<file path="config.mk">
export PLATFORM = asap7
export DESIGN_NAME = map_arbiter
export DESIGN_NICKNAME = d
export VERILOG_FILES = /design/src/rtl/map_arbiter.sv
export SDC_FILE = /design/constraint.sdc
export NUM_CORES = 1
export LEC_CHECK = 0
export ABC_AREA = 1
export BUFFER_PORTS_ARGS = -buffer_cell BUFx3_ASAP7_75t_R
export CAP_MARGIN = 40
export CORE_MARGIN = 2
export CORE_UTILIZATION = 46
export CORNER = TC
export DETAILED_ROUTE_END_ITERATION = 12
export GPL_TIMING_DRIVEN = 0
export PLACE_DENSITY_LB_ADDON = 0.3
export SLEW_MARGIN = 25
export SYNTH_ARGS = -nofsm -noshare
export SYNTH_HDL_FRONTEND = slang
export SYNTH_SLANG_ARGS = --single-unit
</file>
<file path="constraint.sdc">
# times in ps, capacitances in fF
create_clock -name clk -period 200 [get_ports clk]
set_input_delay 10 -clock clk [delete_from_list [all_inputs] [get_ports clk]]
set_output_delay 10 -clock clk [all_outputs]
set_load 1 [all_outputs]
</file>
<file path="src/rtl/map_arbiter.sv">
// map_arbiter: shares one map_rom between wall_tracer (port A) and map_overlay (port B).
//
// Each access is two cycles: IDLE registers the winning address onto o_map_col/o_map_row,
// FETCH samples the combinational ROM output, and the ack cycle (an IDLE cycle) presents
// x_ack=1 with x_val. Overlay (B) wins contested cycles unless the tracer has waited
// MAX_WAIT or more cycles.
//
// Ports:
//   clk, reset_n           clock, asynchronous active-low reset
//   frame_start            vsync pulse; clears wait counter and statistics
//   a_req/a_col/a_row      tracer request and address (hold until a_ack)
//   a_ack/a_val            tracer ack pulse and held map value
//   b_req/b_col/b_row      overlay request and address (hold until b_ack)
//   b_ack/b_val            overlay ack pulse and held map value
//   o_map_col/o_map_row    registered address to map_rom
//   i_map_val              combinational map_rom output
//   o_busy                 high while in FETCH
//   o_conflicts            contested IDLE-cycle count, saturating at 255
//
// Build option: define MAP_ARB_STATS_EN to add o_conflicts and its counter.
module map_arbiter #(
  parameter int unsigned MAP_WIDTH_BITS  = 4,
  parameter int unsigned MAP_HEIGHT_BITS = 4,
  parameter int unsigned MAX_WAIT        = 4
) (
  input  logic                       clk,
  input  logic                       reset_n,
  input  logic                       frame_start,
  input  logic                       a_req,
  input  logic [MAP_WIDTH_BITS-1:0]  a_col,
  input  logic [MAP_HEIGHT_BITS-1:0] a_row,
  output logic                       a_ack,
  output logic                       a_val,
  input  logic                       b_req,
  input  logic [MAP_WIDTH_BITS-1:0]  b_col,
  input  logic [MAP_HEIGHT_BITS-1:0] b_row,
  output logic                       b_ack,
  output logic                       b_val,
  output logic [MAP_WIDTH_BITS-1:0]  o_map_col,
  output logic [MAP_HEIGHT_BITS-1:0] o_map_row,
  input  logic                       i_map_val,
`ifdef MAP_ARB_STATS_EN
  output logic [7:0]                 o_conflicts,
`endif
  output logic                       o_busy
);

  typedef enum logic [0:0] {StIdle, StFetch} state_e;

  state_e     state_q;
  logic       gnt_b_q;  // port owning the current FETCH (1 = B)
  logic [3:0] wait_q;

  logic pick_a, pick_b, a_starved, a_inc;

  // B wins a contested cycle unless A has starved long enough.
  always_comb begin
    a_starved = 32'(wait_q) >= MAX_WAIT;
    pick_b    = b_req && !(a_req && a_starved);
    pick_a    = a_req && !pick_b;
    // A is waiting whenever it requests but is neither being granted nor being served.
    if (state_q == StIdle) a_inc = a_req && !pick_a;
    else                   a_inc = a_req && gnt_b_q;
  end

  assign o_busy = (state_q == StFetch);

  always_ff @(posedge clk or negedge reset_n) begin
    if (!reset_n) begin
      state_q   <= StIdle;
      gnt_b_q   <= 1'b0;
      wait_q    <= 4'd0;
      a_ack     <= 1'b0;
      a_val     <= 1'b0;
      b_ack     <= 1'b0;
      b_val     <= 1'b0;
      o_map_col <= '0;
      o_map_row <= '0;
`ifdef MAP_ARB_STATS_EN
      o_conflicts <= 8'd0;
`endif
    end else begin
      a_ack <= 1'b0;
      b_ack <= 1'b0;

      if (frame_start) begin
        wait_q <= 4'd0;
      end else if (state_q == StIdle && pick_a) begin
        wait_q <= 4'd0;
      end else if (a_inc && wait_q != 4'd15) begin
        wait_q <= wait_q + 4'd1;
      end

`ifdef MAP_ARB_STATS_EN
      if (frame_start) begin
        o_conflicts <= 8'd0;
      end else if (state_q == StIdle && a_req && b_req && o_conflicts != 8'd255) begin
        o_conflicts <= o_conflicts + 8'd1;
      end
`endif

      case (state_q)
        StIdle: begin
          if (a_req || b_req) begin
            gnt_b_q   <= pick_b;
            o_map_col <= pick_b ? b_col : a_col;
            o_map_row <= pick_b ? b_row : a_row;
            state_q   <= StFetch;
          end
        end
        StFetch: begin
          // The ack is issued even if the requester dropped req mid-fetch.
          if (gnt_b_q) begin
            b_val <= i_map_val;
            b_ack <= 1'b1;
          end else begin
            a_val <= i_map_val;
            a_ack <= 1'b1;
          end
          state_q <= StIdle;
        end
      endcase
    end
  end

endmodule
</file>
<file path="asap7_excerpts/config.mk">
# Some lines of asap7/config.mk
# A value set with ?= is a default, which the design's own settings replace.
export DONT_USE_CELLS          = *x1p*_ASAP7* *xp*_ASAP7*
export DONT_USE_CELLS          += SDF* ICG*
export PLACE_DENSITY ?= 0.60
export MIN_ROUTING_LAYER       ?= M2
export MIN_CLK_ROUTING_LAYER   ?= M4
export MAX_ROUTING_LAYER       ?= M7
</file>
<file path="asap7_excerpts/tech.lef">
# Some lines of asap7/lef/asap7_tech_1x_201209.lef
LAYER M2
  TYPE ROUTING ;
  DIRECTION HORIZONTAL ;
  WIDTH 0.018 ;
  PITCH 0.045 0.036 ;
END M2
LAYER M3
  TYPE ROUTING ;
  DIRECTION VERTICAL ;
  PITCH 0.036 ;
  WIDTH 0.018 ;
END M3
LAYER M4
  TYPE ROUTING ;
  DIRECTION HORIZONTAL ;
  PITCH 0.048 ;
  WIDTH 0.024 ;
END M4
LAYER M5
  TYPE ROUTING ;
  DIRECTION VERTICAL ;
  PITCH 0.048 ;
  WIDTH 0.024 ;
END M5
LAYER M6
  TYPE ROUTING ;
  DIRECTION HORIZONTAL ;
  PITCH 0.064 ;
  WIDTH 0.032 ;
END M6
LAYER M7
  TYPE ROUTING ;
  DIRECTION VERTICAL ;
  PITCH 0.064 ;
  WIDTH 0.032 ;
  TYPE ROUTING ;
  DIRECTION VERTICAL ;
END M7
# Some lines of asap7/lef/asap7sc7p5t_28_R_1x_220121a.lef
SITE asap7sc7p5t
  CLASS CORE ;
  SIZE 0.054 BY 0.270 ;
END asap7sc7p5t
</file>
<file path="asap7_excerpts/setRC.tcl">
# Some lines of asap7/setRC.tcl
# Resistance in kohm and capacitance in fF, per um of wire. Final timing uses extracted values instead.
set_layer_rc -layer M2 -resistance 4.62311E-02 -capacitance 1.84542E-01
set_layer_rc -layer M3 -resistance 3.63251E-02 -capacitance 1.53955E-01
set_layer_rc -layer M4 -resistance 2.03083E-02 -capacitance 1.89434E-01
set_layer_rc -layer M5 -resistance 1.93005E-02 -capacitance 1.71593E-01
set_layer_rc -layer M6 -resistance 1.18619E-02 -capacitance 1.76146E-01
set_layer_rc -layer M7 -resistance 1.25311E-02 -capacitance 1.47030E-01
set_wire_rc -signal -resistance 3.23151E-02 -capacitance 1.73323E-01
set_wire_rc -clock -resistance 5.13971E-02 -capacitance 1.44549E-01
</file>
<file path="asap7_excerpts/cells.lib">
/* Excerpt of the cell library that the flow read, with its values unchanged. It holds, for a
   selection of cell families, the type with the most total area after synthesis (run 1). Some cells
   of the worst setup path after synthesis (run 1) are included. Delay tables are given for some
   arcs of that path, cut to the rows and columns near its slews and loads. Where several tables fit
   an arc's edges, the slowest sets its delay; tables that set no delay on this path are left out.
   All files have the units and conditions of the first. Everything else is left out. */
/* asap7/lib/NLDM/asap7sc7p5t_INVBUF_RVT_TT_nldm_220122.lib.gz */
library (asap7sc7p5t_INVBUF_RVT_TT_nldm_211120) {
  delay_model : table_lookup;
  capacitive_load_unit (1,ff);
  leakage_power_unit : "1pW";
  time_unit : "1ps";
  voltage_unit : "1V";
  nom_temperature : 25;
  nom_voltage : 0.7;
  operating_conditions (PVT_0P7V_25C) {
    process : 1;
    temperature : 25;
    voltage : 0.7;
  }
  cell (INVx1_ASAP7_75t_R) {
    area : 0.04374;
    leakage_power () {
      value : 51.1588;
    }
    pin (Y) {
      direction : output;
      function : "!A";
    }
    pin (A) {
      direction : input;
      capacitance : 0.619928;
      rise_capacitance : 0.619928;
      fall_capacitance : 0.619647;
    }
  }
}
/* asap7/lib/NLDM/asap7sc7p5t_OA_RVT_TT_nldm_211120.lib.gz */
library (asap7sc7p5t_OA_RVT_TT_nldm_211120) {
  lu_table_template (delay_template_7x7_x1) {
    variable_1 : input_net_transition;
    variable_2 : total_output_net_capacitance;
  }
  cell (OAI21x1_ASAP7_75t_R) {
    area : 0.11664;
    leakage_power () {
      value : 140.085;
    }
    pin (Y) {
      direction : output;
      function : "(!A1 * !A2) + (!B)";
      timing () {
        related_pin : "A2";
        timing_sense : negative_unate;
        timing_type : combinational;
        cell_rise (delay_template_7x7_x1) {
          index_1 ("5, 10, 20");
          index_2 ("5.76, 11.52");
          values ( \
            "29.9517, 52.2451", \
            "31.3675, 53.6559", \
            "34.0502, 56.3046" \
          );
        }
      }
    }
    pin (A1) {
      direction : input;
      capacitance : 1.1124;
      rise_capacitance : 1.1124;
      fall_capacitance : 1.09705;
    }
    pin (A2) {
      direction : input;
      capacitance : 0.952497;
      rise_capacitance : 0.952497;
      fall_capacitance : 0.952422;
    }
    pin (B) {
      direction : input;
      capacitance : 1.25069;
      rise_capacitance : 1.24855;
      fall_capacitance : 1.25069;
    }
  }
  cell (OAI22x1_ASAP7_75t_R) {
    area : 0.1458;
    pin (Y) {
      direction : output;
      function : "(!A1 * !A2) + (!B1 * !B2)";
      timing () {
        related_pin : "A2";
        timing_sense : negative_unate;
        timing_type : combinational;
        when : "(!A1 * B1 * !B2)";
        cell_rise (delay_template_7x7_x1) {
          index_1 ("20, 40");
          index_2 ("0.72, 1.44, 2.88");
          values ( \
            "14.684, 17.8365, 23.6511", \
            "18.8401, 23.1228, 30.1927" \
          );
        }
      }
    }
    pin (A1) {
      direction : input;
      capacitance : 1.07027;
      rise_capacitance : 1.05422;
      fall_capacitance : 1.07027;
    }
    pin (A2) {
      direction : input;
      capacitance : 1.2082;
      rise_capacitance : 1.2082;
      fall_capacitance : 1.20629;
    }
    pin (B1) {
      direction : input;
      capacitance : 0.978748;
      rise_capacitance : 0.977069;
      fall_capacitance : 0.978748;
    }
    pin (B2) {
      direction : input;
      capacitance : 1.12179;
      rise_capacitance : 1.12179;
      fall_capacitance : 1.1063;
    }
  }
}
/* asap7/lib/NLDM/asap7sc7p5t_SEQ_RVT_TT_nldm_220123.lib */
library (asap7sc7p5t_SEQ_RVT_TT_nldm_220123) {
  lu_table_template (delay_template_7x7) {
    variable_1 : input_net_transition;
    variable_2 : total_output_net_capacitance;
  }
  cell (DFFASRHQNx1_ASAP7_75t_R) {
    area : 0.37908;
    leakage_power () {
      value : 288.555;
    }
    pin (QN) {
      direction : output;
      function : "IQN";
      timing () {
        related_pin : "CLK";
        timing_sense : non_unate;
        timing_type : rising_edge;
        cell_fall (delay_template_7x7) {
          index_1 ("5, 10");
          index_2 ("2.88, 5.76, 11.52");
          values ( \
            "67.2161, 80.6453, 102.26", \
            "68.9454, 82.3745, 103.994" \
          );
        }
      }
    }
    pin (CLK) {
      direction : input;
      capacitance : 0.462899;
      rise_capacitance : 0.462899;
      fall_capacitance : 0.461096;
    }
    pin (D) {
      direction : input;
      capacitance : 0.561679;
      rise_capacitance : 0.561679;
      fall_capacitance : 0.558755;
    }
    pin (RESETN) {
      direction : input;
      capacitance : 0.73979;
      rise_capacitance : 0.73979;
      fall_capacitance : 0.737324;
    }
    pin (SETN) {
      direction : input;
      capacitance : 1.07945;
      rise_capacitance : 1.07724;
      fall_capacitance : 1.07945;
    }
    ff (IQN,IQNN) {
      clear : "!SETN";
      clocked_on : "CLK";
      next_state : "!D";
      preset : "!RESETN";
    }
  }
}
/* asap7/lib/NLDM/asap7sc7p5t_SIMPLE_RVT_TT_nldm_211120.lib.gz */
library (asap7sc7p5t_SIMPLE_RVT_TT_nldm_211120) {
  lu_table_template (delay_template_7x7_x1) {
    variable_1 : input_net_transition;
    variable_2 : total_output_net_capacitance;
  }
  cell (AND2x2_ASAP7_75t_R) {
    area : 0.08748;
    pin (Y) {
      direction : output;
      function : "(A * B)";
      timing () {
        related_pin : "A";
        timing_sense : positive_unate;
        timing_type : combinational;
        cell_fall (delay_template_7x7_x1) {
          index_1 ("20, 40, 80, 160");
          index_2 ("1.44, 2.88, 5.76");
          values ( \
            "25.4196, 28.5315, 33.8085", \
            "32.0602, 35.2617, 40.5906", \
            "42.0096, 45.4473, 51.0381", \
            "56.0245, 59.8294, 65.762" \
          );
        }
      }
    }
    pin (A) {
      direction : input;
      capacitance : 0.483326;
      rise_capacitance : 0.483326;
      fall_capacitance : 0.470103;
    }
    pin (B) {
      direction : input;
      capacitance : 0.526322;
      rise_capacitance : 0.526025;
      fall_capacitance : 0.526322;
    }
  }
  cell (NOR2x1_ASAP7_75t_R) {
    area : 0.08748;
    leakage_power () {
      value : 82.0628;
    }
    pin (Y) {
      direction : output;
      function : "(!A * !B)";
      timing () {
        related_pin : "B";
        timing_sense : negative_unate;
        timing_type : combinational;
        cell_fall (delay_template_7x7_x1) {
          index_1 ("40, 80, 160");
          index_2 ("0.72, 1.44, 2.88");
          values ( \
            "15.2783, 19.5744, 26.2043", \
            "20.1884, 25.9605, 35.1044", \
            "26.9752, 34.8514, 47.2917" \
          );
        }
      }
    }
    pin (A) {
      direction : input;
      capacitance : 1.00136;
      rise_capacitance : 0.963743;
      fall_capacitance : 1.00136;
    }
    pin (B) {
      direction : input;
      capacitance : 1.01718;
      rise_capacitance : 1.01718;
      fall_capacitance : 1.01471;
    }
  }
}
</file>
# The excerpt's cells in the synthesized netlist (run 1)

Instances and area:

| library cell     | count | area of all instances (um^2) |
|---|---|---|
| DFFASRHQNx1      | 18    | 6.823 |
| NOR2x1           | 17    | 1.487 |
| OAI21x1          | 11    | 1.283 |
| OAI22x1          | 8     | 1.166 |
| INVx1            | 21    | 0.919 |
| AND2x2           | 2     | 0.175 |
| other types (12) | 25    | 2.829 |
| all cells        | 102   | 14.682 |

# Cell delays on the worst setup path before layout (run 1)

Ideal clock, no wire load.

Kind: reg-to-reg
Launch clock arrival: 0.0 ps

Arc by arc:

| library cell | timing arc | transitions  | input slew (ps) | output load (fF) | cell delay (ps) |
|---|---|---|---|---|---|
| DFFASRHQNx1  | CLK -> QN  | rise -> fall | 0.0             | 3.36             | 67.7 |
| AND2x2       | A -> Y     | fall -> fall | 41.2            | 0.95             | 31.3 |
| OAI21x1      | A2 -> Y    | fall -> rise | 9.4             | 9.10             | 44.1 |
| NOR2x1       | B -> Y     | rise -> fall | 84.4            | 1.21             | 24.5 |
| OAI22x1      | A2 -> Y    | fall -> rise | 26.4            | 0.56             | 15.2 |

Arrival: 182.9 ps
Required time: 171.6 ps
Slack: -11.3 ps

==> results.toml, run 1 <==
[cells_and_area]
final_common_cell = "BUFx3"
drive_gt1_frac = 0.493
final_area_um2 = 25.1
final_cell_mix = "BUFx3 (43), BUFx2 (42), INVx1 (19)"
nFillCells = 114
final_util = 0.835
diodes = 0
areaGrowthSynthToFinish_pct = 70.8
fin_nets = 236

[setup_path]
crit_type = "register to register"
worst-path-buf-inv = 4
crit_path_end_kind = "register"
startpoint = "o_busy$_DFF_PN0_"
cp.depth = 7
critPathRequiredTime_ps = 231
worstPathMaxFanout = 5
cp_top_family = "flip-flops"
cpMaxStageDelayCell = "DFFASRHQNx1"
crit_chain = "BUFx6f -> INVx5 -> AO21x2 -> INVx6 -> BUFx12f -> OAI21x1 -> OAI22x1"
reg2reg_depth = 7
crit_path_start_kind = "register"
rr_startpoint = "o_busy$_DFF_PN0_"
cp_data_arrival_time_ps = 234
cp_slowest_stage_delay_ps = 64

[floorplan]
dieArea_um2 = 93.1
start_util = 0.489
row_count = 20
die_x_um = 9.65
core_um2 = 30.0
ioPinCount = 35
die_h_um = 9.65

[synth]
synth.distinct_cells = 18
avgSynthCellArea_um2 = 0.144
synth-seq-cells = 18
ys_warn_count = 1
synth_area_um2 = 14.7
seq_area_frac_synth = 0.465
postSynthCellCount = 102

[placed_design]
portBuffers = 34
dpl-instance-area_um2 = 19.6
hpwlAfterDp_um = 253
place_congestion = 0.521

[drt]
vias = 1320
routedWlPerCell_um = 1.54
drt_iter0_drc = 15
via_per_inst = 5.22
drtAntennaViolNets = 0
dr.pass1.iters = 2
wl_um = 389
drc = 0

[sta]
slew_viol_final = 0
max_freq_mhz = 4920
finalSetupViolCount = 8
finalCritPeriodShare = 1.02
tightest_slew_ps = 78.7
postLayoutSetupSlackWorst_ps = -3.21
finalCriticalPeriod_ps = 203
relSlewSlack = 0.754
hold_ws_ps = 1.15
fin_skew_ps = 3.33
tns_ps = -16.3
hold_viol_final = 0
rsz0062_at_grt = "true"

[clock_tree]
clk_pin_slew_ps = 33
cts_htree_levels = 1
cts_buffers = 3
cts_root_buf = "BUFx2"
clkLatencyLatePin_ps = 46
clock_sinks = 18
clockBufferDepth = 2
cts_tree = "done"

[run_status]
violations = "negative setup slack"
outcome = "finished with violations"

[min_path]
hold_depth = 5
hold_path.class = "input pin to register"
min-delay-start = "frame_start"

[power_and_ir_drop]
p_leak_uw = 0.0189
p_per_area_nw_per_um2 = 13000
ir_drop_mv = 8.90

[grt]
grt_pass1_vias = 1301
grt_start_max_net_pins = 19
gr-total-overflow = 0
track_usage = 0.0523
grt_pass1_wl_um = 606

[flow_run]
cap_violations = 0
-- logic make-up after synthesis --
kind of cell / synth area share
compound gates: 0.250
simple gates: 0.177
buf+inv: 0.105
flops: 0.465
other cells: 0.00298
-- timing repair --
action	in CTS	in global routing
endpoints found under the setup margin	12	12
endpoints found under the hold margin	32	0
pin swaps	4	4
hold buffers	39	0
resized for setup	1	4
setup buffers	13	4
-- final cells by class --
cell class | count | area, um^2 | area share
buffer | 2 | 0.408 | 0.0163
clock buffer | 4 | 0.394 | 0.0157
inverter | 23 | 1.17 | 0.0465
multi-input combinational | 58 | 6.33 | 0.252
sequential | 18 | 6.82 | 0.272
tap | 40 | 1.17 | 0.0465
tie | 18 | 0.787 | 0.0314
timing repair buffer | 90 | 8.00 | 0.319
-- cells in the mapped netlist --
master | n | share of area
AOI21x1 | 5 | 0.040
AO21x2 | 1 | 0.0070
NAND2x1 | 7 | 0.042
NOR2x1 | 17 | 0.10
OAI22x1 | 8 | 0.079
INVx5 | 1 | 0.0070
OAI21x1 | 11 | 0.087
TIEHIx1 | 1 | 0.0030
INVx6 | 1 | 0.0079
BUFx12f | 1 | 0.018
NOR3x1 | 2 | 0.022
DFFASRHQNx1 | 18 | 0.46
AOI211x1 | 1 | 0.012
AND2x2 | 2 | 0.012
BUFx6f | 1 | 0.0099
OA21x2 | 1 | 0.0070
INVx1 | 21 | 0.063
AO21x1 | 3 | 0.018
-- metal layers --
layer  track usage  part of all wire  vias up  wire length [um]
M1               -                 -      524                 -
M2          0.0889              0.29      671               111
M3           0.118              0.54      103               209
M4          0.0210              0.11       22                44
M5          0.0245             0.059        0                23
M6               0                 0        0                 0
M7               0                 0        -                 0
-- worst reg2reg max path, stage by stage, from the launching register on --
cell and delay [ps]:
DFFASRHQNx1 64, BUFx6f 23, INVx5 7, AO21x2 32
INVx6 14, BUFx12f 21, OAI21x1 13, OAI22x1 14
-- sequential cells by signal, indices dropped and copies added, names as in the netlist --
| signal | count |
|---|---|
| wait_q | 4 |
| gnt_b_q | 1 |
| a_ack | 1 |
| b_val | 1 |
| o_map_row | 4 |
| a_val | 1 |
| b_ack | 1 |
| o_busy | 1 |
| o_map_col | 4 |
-- per-stage QoR --
step                      power [uW]  std cells  setup slack, ps
after floorplan                  183        119            -11.3
after global placement           225        193            -29.1
after detailed placement         227        193            -31.9
after CTS                        320        249           -0.954
after global routing             338        253            -9.74
final                            327        253            -3.21
-- power breakdown --
group / leakage (uW) / internal (uW) / switching (uW)
registers: 0.00300 / 106 / 13.8
clock network: 0.000443 / 32.2 / 35.1
logic: 0.0155 / 79.3 / 60.9
-- worst paths after layout --
kind                       slack, ps                        to
setup / recovery                  -3  o_map_col[2]$_DFFE_PN0P_
hold / removal                     1     wait_q[0]$_DFFE_PN0P_
setup reg to reg                  -3  o_map_col[2]$_DFFE_PN0P_
hold reg to reg                   57  o_map_col[0]$_DFFE_PN0P_
max in group asynchronous        164     wait_q[1]$_DFFE_PN0P_
min in group asynchronous         11  o_map_row[1]$_DFFE_PN0P_
Power figures use the tool's default switching activity.
==> run 2: changes to the inputs <==
Settings changed: CORE_MARGIN 2 to not set, SKIP_LAST_GASP set to 1.
==> run 2 against run 1 <==
The flow still finishes with violations (negative setup slack); via count shrank 1.9%; clock power is 30% lower; die area decreased by 37%; highest routed layer unchanged; critical path type unchanged.
==> results.toml, run 2 (synthesis gave the netlist of run 1 again) <==
[floorplan]
ioPinCount = 35
dieArea_um2 = 58.5
die_h_um = 7.65
row_count = 20
start_util = 0.484
core_um2 = 30.3
die_x_um = 7.65

[sta]
hold_viol_final = 0
rsz0062_at_grt = "true"
finalSetupViolCount = 5
max_freq_mhz = 4980
relSlewSlack = 0.755
postLayoutSetupSlackWorst_ps = -0.618
fin_skew_ps = 3.62
finalCriticalPeriod_ps = 201
finalCritPeriodShare = 1.00
slew_viol_final = 0
tightest_slew_ps = 78.4

[drt]
routedWlPerCell_um = 1.25
via_per_inst = 5.12
wl_um = 317
vias = 1295
drt_iter0_drc = 11
dr.pass1.iters = 2
drtAntennaViolNets = 0
drc = 0

[clock_tree]
cts_tree = "done"
cts_htree_levels = 1
cts_root_buf = "BUFx2"
clockBufferDepth = 2
clock_sinks = 18
clkLatencyLatePin_ps = 44
cts_buffers = 3
clk_pin_slew_ps = 30

[cells_and_area]
final_common_cell = "BUFx3"
largestRegisters = "o_map_col: 4 flops, o_map_row: 4 flops, wait_q: 4 flops"
final_area_um2 = 24.6
fin_nets = 237
diodes = 0
drive_gt1_frac = 0.488
areaGrowthSynthToFinish_pct = 67.4
final_util = 0.811
final_cell_mix = "BUFx3 (46), BUFx2 (42), INVx1 (20)"
final_cells = 253

[setup_path]
cp_data_arrival_time_ps = 229
cp_slowest_stage_delay_ps = 63
crit_type = "register to register"
crit_path_end_kind = "register"
crit_path_start_kind = "register"
cpMaxStageDelayCell = "DFFASRHQNx1"
cpMostUsedCell = "BUFx6f"
crit_chain = "BUFx6f -> INVx5 -> AO21x2 -> INVx6 -> BUFx6f -> OAI21x1 -> OAI22x1"
worstPathMaxFanout = 6
critPathRequiredTime_ps = 228

[grt]
gr-total-overflow = 0
grt_pass1_vias = 1328
grt_start_max_net_pins = 19
track_usage = 0.0731
grt_pass1_wl_um = 558

[min_path]
hold_path.class = "input pin to register"

[run_status]
outcome = "finished with violations"
violations = "negative setup slack"

[power_and_ir_drop]
switchingPower_uw = 103
p_leak_uw = 0.0181
power_frac_seq = 0.397
p_per_area_nw_per_um2 = 12200
p_int_uw = 196
ir_drop_mv = 8.48
switching_share = 0.344
clock_power_share = 0.157
combPwrFrac = 0.446

[placed_design]
portBuffers = 34
dpl-instance-area_um2 = 19.6
hpwlAfterDp_um = 215
place_ws_ps = -31.0
place_congestion = 0.486
placed_cells = 193

[flow_run]
cap_violations = 0
## run 2: cell count changes in the layout (fill, tap and decap cells not counted)
cell	previous run	this run
BUFx4	0	1
BUFx6f	7	6
BUFx8	1	0
INVx2	2	1
INVx1	19	20
BUFx3	43	46
BUFx12f	3	1
## run 2: metal layers
metal,routed length (um),up-vias,track usage
M1,-,525,-
M2,105,670,0.148
M3,164,79,0.156
M4,30,21,0.0205
M5,17,0,0.0325
M6,0,0,0
M7,0,-,0
## run 2: per-stage QoR
step	hold slack (ps)	setup TNS, ps	power [uW]
after floorplan	-11.2	-110	183
after detailed placement	14.5	-321	226
after global placement	14.6	-290	224
after global routing	1.92	-58.8	310
final	0.956	-1.94	300
after CTS	0.00173	0	295
## run 2: power by group through the flow
stage	logic (uW)	registers (uW)	clock network [uW]
3_3_place_gp	103	121	0
5_1_grt	140	120	49.9
3_5_place_dp	104	122	0
6_report	134	119	46.9
2_1_floorplan	62.9	120	0
4_1_cts	130	119	46.7
## run 2: final timing paths
kind / endpoint / from / cells past startpoint / slack, ps
worst min register to register: o_map_col[0]$_DFFE_PN0P_ / o_map_col[0]$_DFFE_PN0P_ / 1 / 56
worst min-delay path: wait_q[0]$_DFFE_PN0P_ / a_req / 4 / 1
worst max register to register: o_map_col[1]$_DFFE_PN0P_ / o_busy$_DFF_PN0_ / 7 / -0.6
max in group asynchronous: o_map_col[3]$_DFFE_PN0P_ / reset_n / 4 / 162
worst max-delay path: o_map_col[1]$_DFFE_PN0P_ / o_busy$_DFF_PN0_ / 7 / -0.6
min in group asynchronous: o_map_col[2]$_DFFE_PN0P_ / reset_n / 4 / 13
## run 2: repair_timing
item,CTS,global route
hold buffers,38,1
gates cloned,1,0
setup buffers,14,3
pin swaps,3,6
endpoints found under the hold margin,32,1
resized for setup,1,1
endpoints found under the setup margin,12,12
## run 2: layout make-up
| cell class | instances | area, um^2 |
|---|---|---|
| plain buffers | 2 | 0.408 |
| inverters | 23 | 1.15 |
| well taps | 40 | 1.17 |
| fillers | 136 | 5.74 |
| clock buffers | 3 | 0.219 |
| tie cells | 18 | 0.787 |
| repair buffers | 91 | 7.70 |
| flip-flops and latches | 18 | 6.82 |
| multi-input cells | 58 | 6.33 |
## run 2: worst max-delay path: cells and delay by family, from the launching register on
family	cells	cell delay (ps)
buf+inv	4	63
flops	1	63
compound gates	3	56
==> run 3: changes to the inputs <==
Settings changed: ABC_AREA 1 to not set, ABC_CLOCK_PERIOD_IN_PS set to 200, CORE_UTILIZATION 46 to 45, CTS_CLUSTER_SIZE set to 28.
==> run 3 against run 2 <==
Critical path type unchanged; synthesized area shrank 10%; critical path depth shrank 3; flip-flop and latch count is the same; highest routed layer unchanged; clock power grew 39%; the flow still finishes with violations (negative setup slack); register-to-register slack is essentially flat; hold slack gained 12 ps; largest power group is now sequential cells.
==> results.toml, run 3 <==
[drt]
dr.pass1.iters = 4
drtAntennaViolNets = 0
routedWlPerCell_um = 1.43
via_per_inst = 5.65
drc = 0
drt_iter0_drc = 20
wl_um = 284
vias = 1125

[synth]
synth_area_um2 = 13.2
synth-seq-cells = 18
postSynthCellCount = 92
synth-main-ff-cell = "DFFASRHQNx1"
seq_area_frac_synth = 0.518
synth.distinct_cells = 18
netlist.area_leader.share = 0.518
synth_area_leaders = "DFFASRHQNx1 (52%), OR3x1 (13%), OA211x2 (11%)"
async_flop_share = 1.00
ys_warn_count = 1
synth_area_leader_cell = "DFFASRHQNx1"
avgSynthCellArea_um2 = 0.143
netlist_top_cells_count = "INVx1 (19), OR3x1 (19), DFFASRHQNx1 (18)"

[cells_and_area]
diodes = 0
final_cell_mix = "BUFx3 (38), INVx1 (19), OR3x1 (19)"
nFillCells = 161
largestRegisters = "o_map_col: 4 flops, o_map_row: 4 flops, wait_q: 4 flops"
areaGrowthSynthToFinish_pct = 48.5
drive_gt1_frac = 0.441
final_area_um2 = 19.6
final_common_cell = "BUFx3"
fin_nets = 184

[sta]
rsz0062_at_grt = "true"
finalCritPeriodShare = 1.01
slew_viol_final = 0
tightest_slew_ps = 76.7
relSlewSlack = 0.760
max_freq_mhz = 4970
finalSetupViolCount = 5
finalCriticalPeriod_ps = 201
hold_ws_ps = 12.6
hold_viol_final = 0
postLayoutSetupSlackWorst_ps = -1.23
fin_skew_ps = 3.81

[flow_run]
cap_violations = 0

[placed_design]
place_congestion = 0.486
portBuffers = 33
place_ws_ps = -12.7
dpl-instance-area_um2 = 17.9
hpwlAfterDp_um = 214

[setup_path]
cp_data_arrival_time_ps = 242
worst-path-buf-inv = 0
cpMaxStageDelayCell = "DFFASRHQNx1"
crit_type = "register to register"
cp_top_family = "flip-flops"
cp_slowest_stage_delay_ps = 69
crit_path_end_kind = "register"
crit_chain = "NAND2x1 -> AOI21x1 -> OR3x1 -> OA211x2"
crit_path_start_kind = "register"
critPathRequiredTime_ps = 241
reg2reg_depth = 4
cp.depth = 4
worstPathMaxFanout = 9

[grt]
grt_pass1_wl_um = 465
track_usage = 0.0679
grt_start_max_net_pins = 19
gr-total-overflow = 0
grt_pass1_vias = 1169

[floorplan]
dieArea_um2 = 54.9
die_h_um = 7.41
core_um2 = 27.4
start_util = 0.480
ioPinCount = 35
row_count = 19
die_x_um = 7.41

[power_and_ir_drop]
power_frac_seq = 0.408
switching_share = 0.297
clock_power_share = 0.227
ir_drop_mv = 7.78
p_leak_uw = 0.0140
switchingPower_uw = 84.9
p_per_area_nw_per_um2 = 14600
combPwrFrac = 0.365
p_int_uw = 201

[clock_tree]
cts_tree = "done"
cts_buffers = 3
cts_htree_levels = 1
clock_sinks = 18
clockBufferDepth = 2
clk_pin_slew_ps = 31
clkLatencyLatePin_ps = 45
cts_root_buf = "BUFx2"

[run_status]
violations = "negative setup slack"
outcome = "finished with violations"

[min_path]
hold_path.class = "input pin to register"
hold_depth = 4
## run 3: worst reg2reg max path, delay by kind of cell, from the launching register on
kind,cells,stage delay (ps)
AO/OA/AOI/OAI,2,66
AND/OR/NAND/NOR,2,62
flip-flops,1,69
## run 3: area by class of cell
type | count | area, um^2 | area share
buffer | 3 | 0.437 | 0.0224
clock buffer | 4 | 0.394 | 0.0201
inverter | 20 | 0.889 | 0.0455
multi-input combinational | 50 | 4.99 | 0.255
sequential | 18 | 6.82 | 0.349
tap | 38 | 1.11 | 0.0567
tie | 18 | 0.787 | 0.0403
timing repair buffer | 48 | 4.13 | 0.211
## run 3: power by group through the flow
stage | clock [uW] | sequential [uW] | combinational (uW)
floorplan | 0 | 119 | 55.3
global placement | 0 | 120 | 93.6
detailed placement | 0 | 120 | 95.4
CTS | 66.1 | 117 | 103
global route | 68.2 | 117 | 110
finish | 65.0 | 117 | 105
## run 3: final timing paths
check	startpoint	end	slack, ps
worst max-delay path	wait_q[2]$_DFFE_PN0P_	o_map_row[0]$_DFFE_PN0P_	-1
worst min-delay path	b_req	wait_q[3]$_DFFE_PN0P_	13
worst max register to register	wait_q[2]$_DFFE_PN0P_	o_map_row[0]$_DFFE_PN0P_	-1
worst min register to register	b_val$_DFFE_PN0P_	b_val$_DFFE_PN0P_	71
max in group asynchronous	reset_n	o_map_col[3]$_DFFE_PN0P_	163
min in group asynchronous	reset_n	a_ack$_DFF_PN0_	13
## run 3: what timing repair did
action	4_1_cts	5_1_grt
setup buffers	4	2
resized for setup	1	0
gates cloned	0	0
hold endpoints to repair	21	0
endpoints found under the setup margin	9	8
pin swaps	0	0
hold buffers	9	0
## run 3: logic make-up (layout without fill, tap and decap cells)
| family | Yosys count | after routing | synth area share |
|---|---|---|---|
| flops | 18 | 18 | 0.518 |
| buf+inv | 23 | 75 | 0.101 |
| compound gates | 22 | 22 | 0.190 |
| simple gates | 28 | 28 | 0.187 |
| other cells | 1 | 18 | 0.00332 |
## run 3: per-layer routing
layer | GRT usage | wire (um) | part of all wire | up-vias
M1 | - | - | - | 429
M2 | 0.130 | 84 | 0.30 | 596
M3 | 0.150 | 151 | 0.53 | 76
M4 | 0.0271 | 32 | 0.11 | 24
M5 | 0.0228 | 16 | 0.056 | 0
M6 | 0 | 0 | 0 | 0
M7 | 0 | 0 | 0 | -
## run 3: through the flow
step | power (uW) | cells | util | setup TNS (ps)
after floorplan | 175 | 109 | - | -9.83
after CTS | 286 | 197 | 0.707 | 0
after global routing | 295 | 199 | 0.713 | -32.0
after detailed placement | 216 | 180 | 0.653 | -97.4
final | 286 | 199 | 0.713 | -3.00
after global placement | 214 | 180 | 0.653 | -82.3
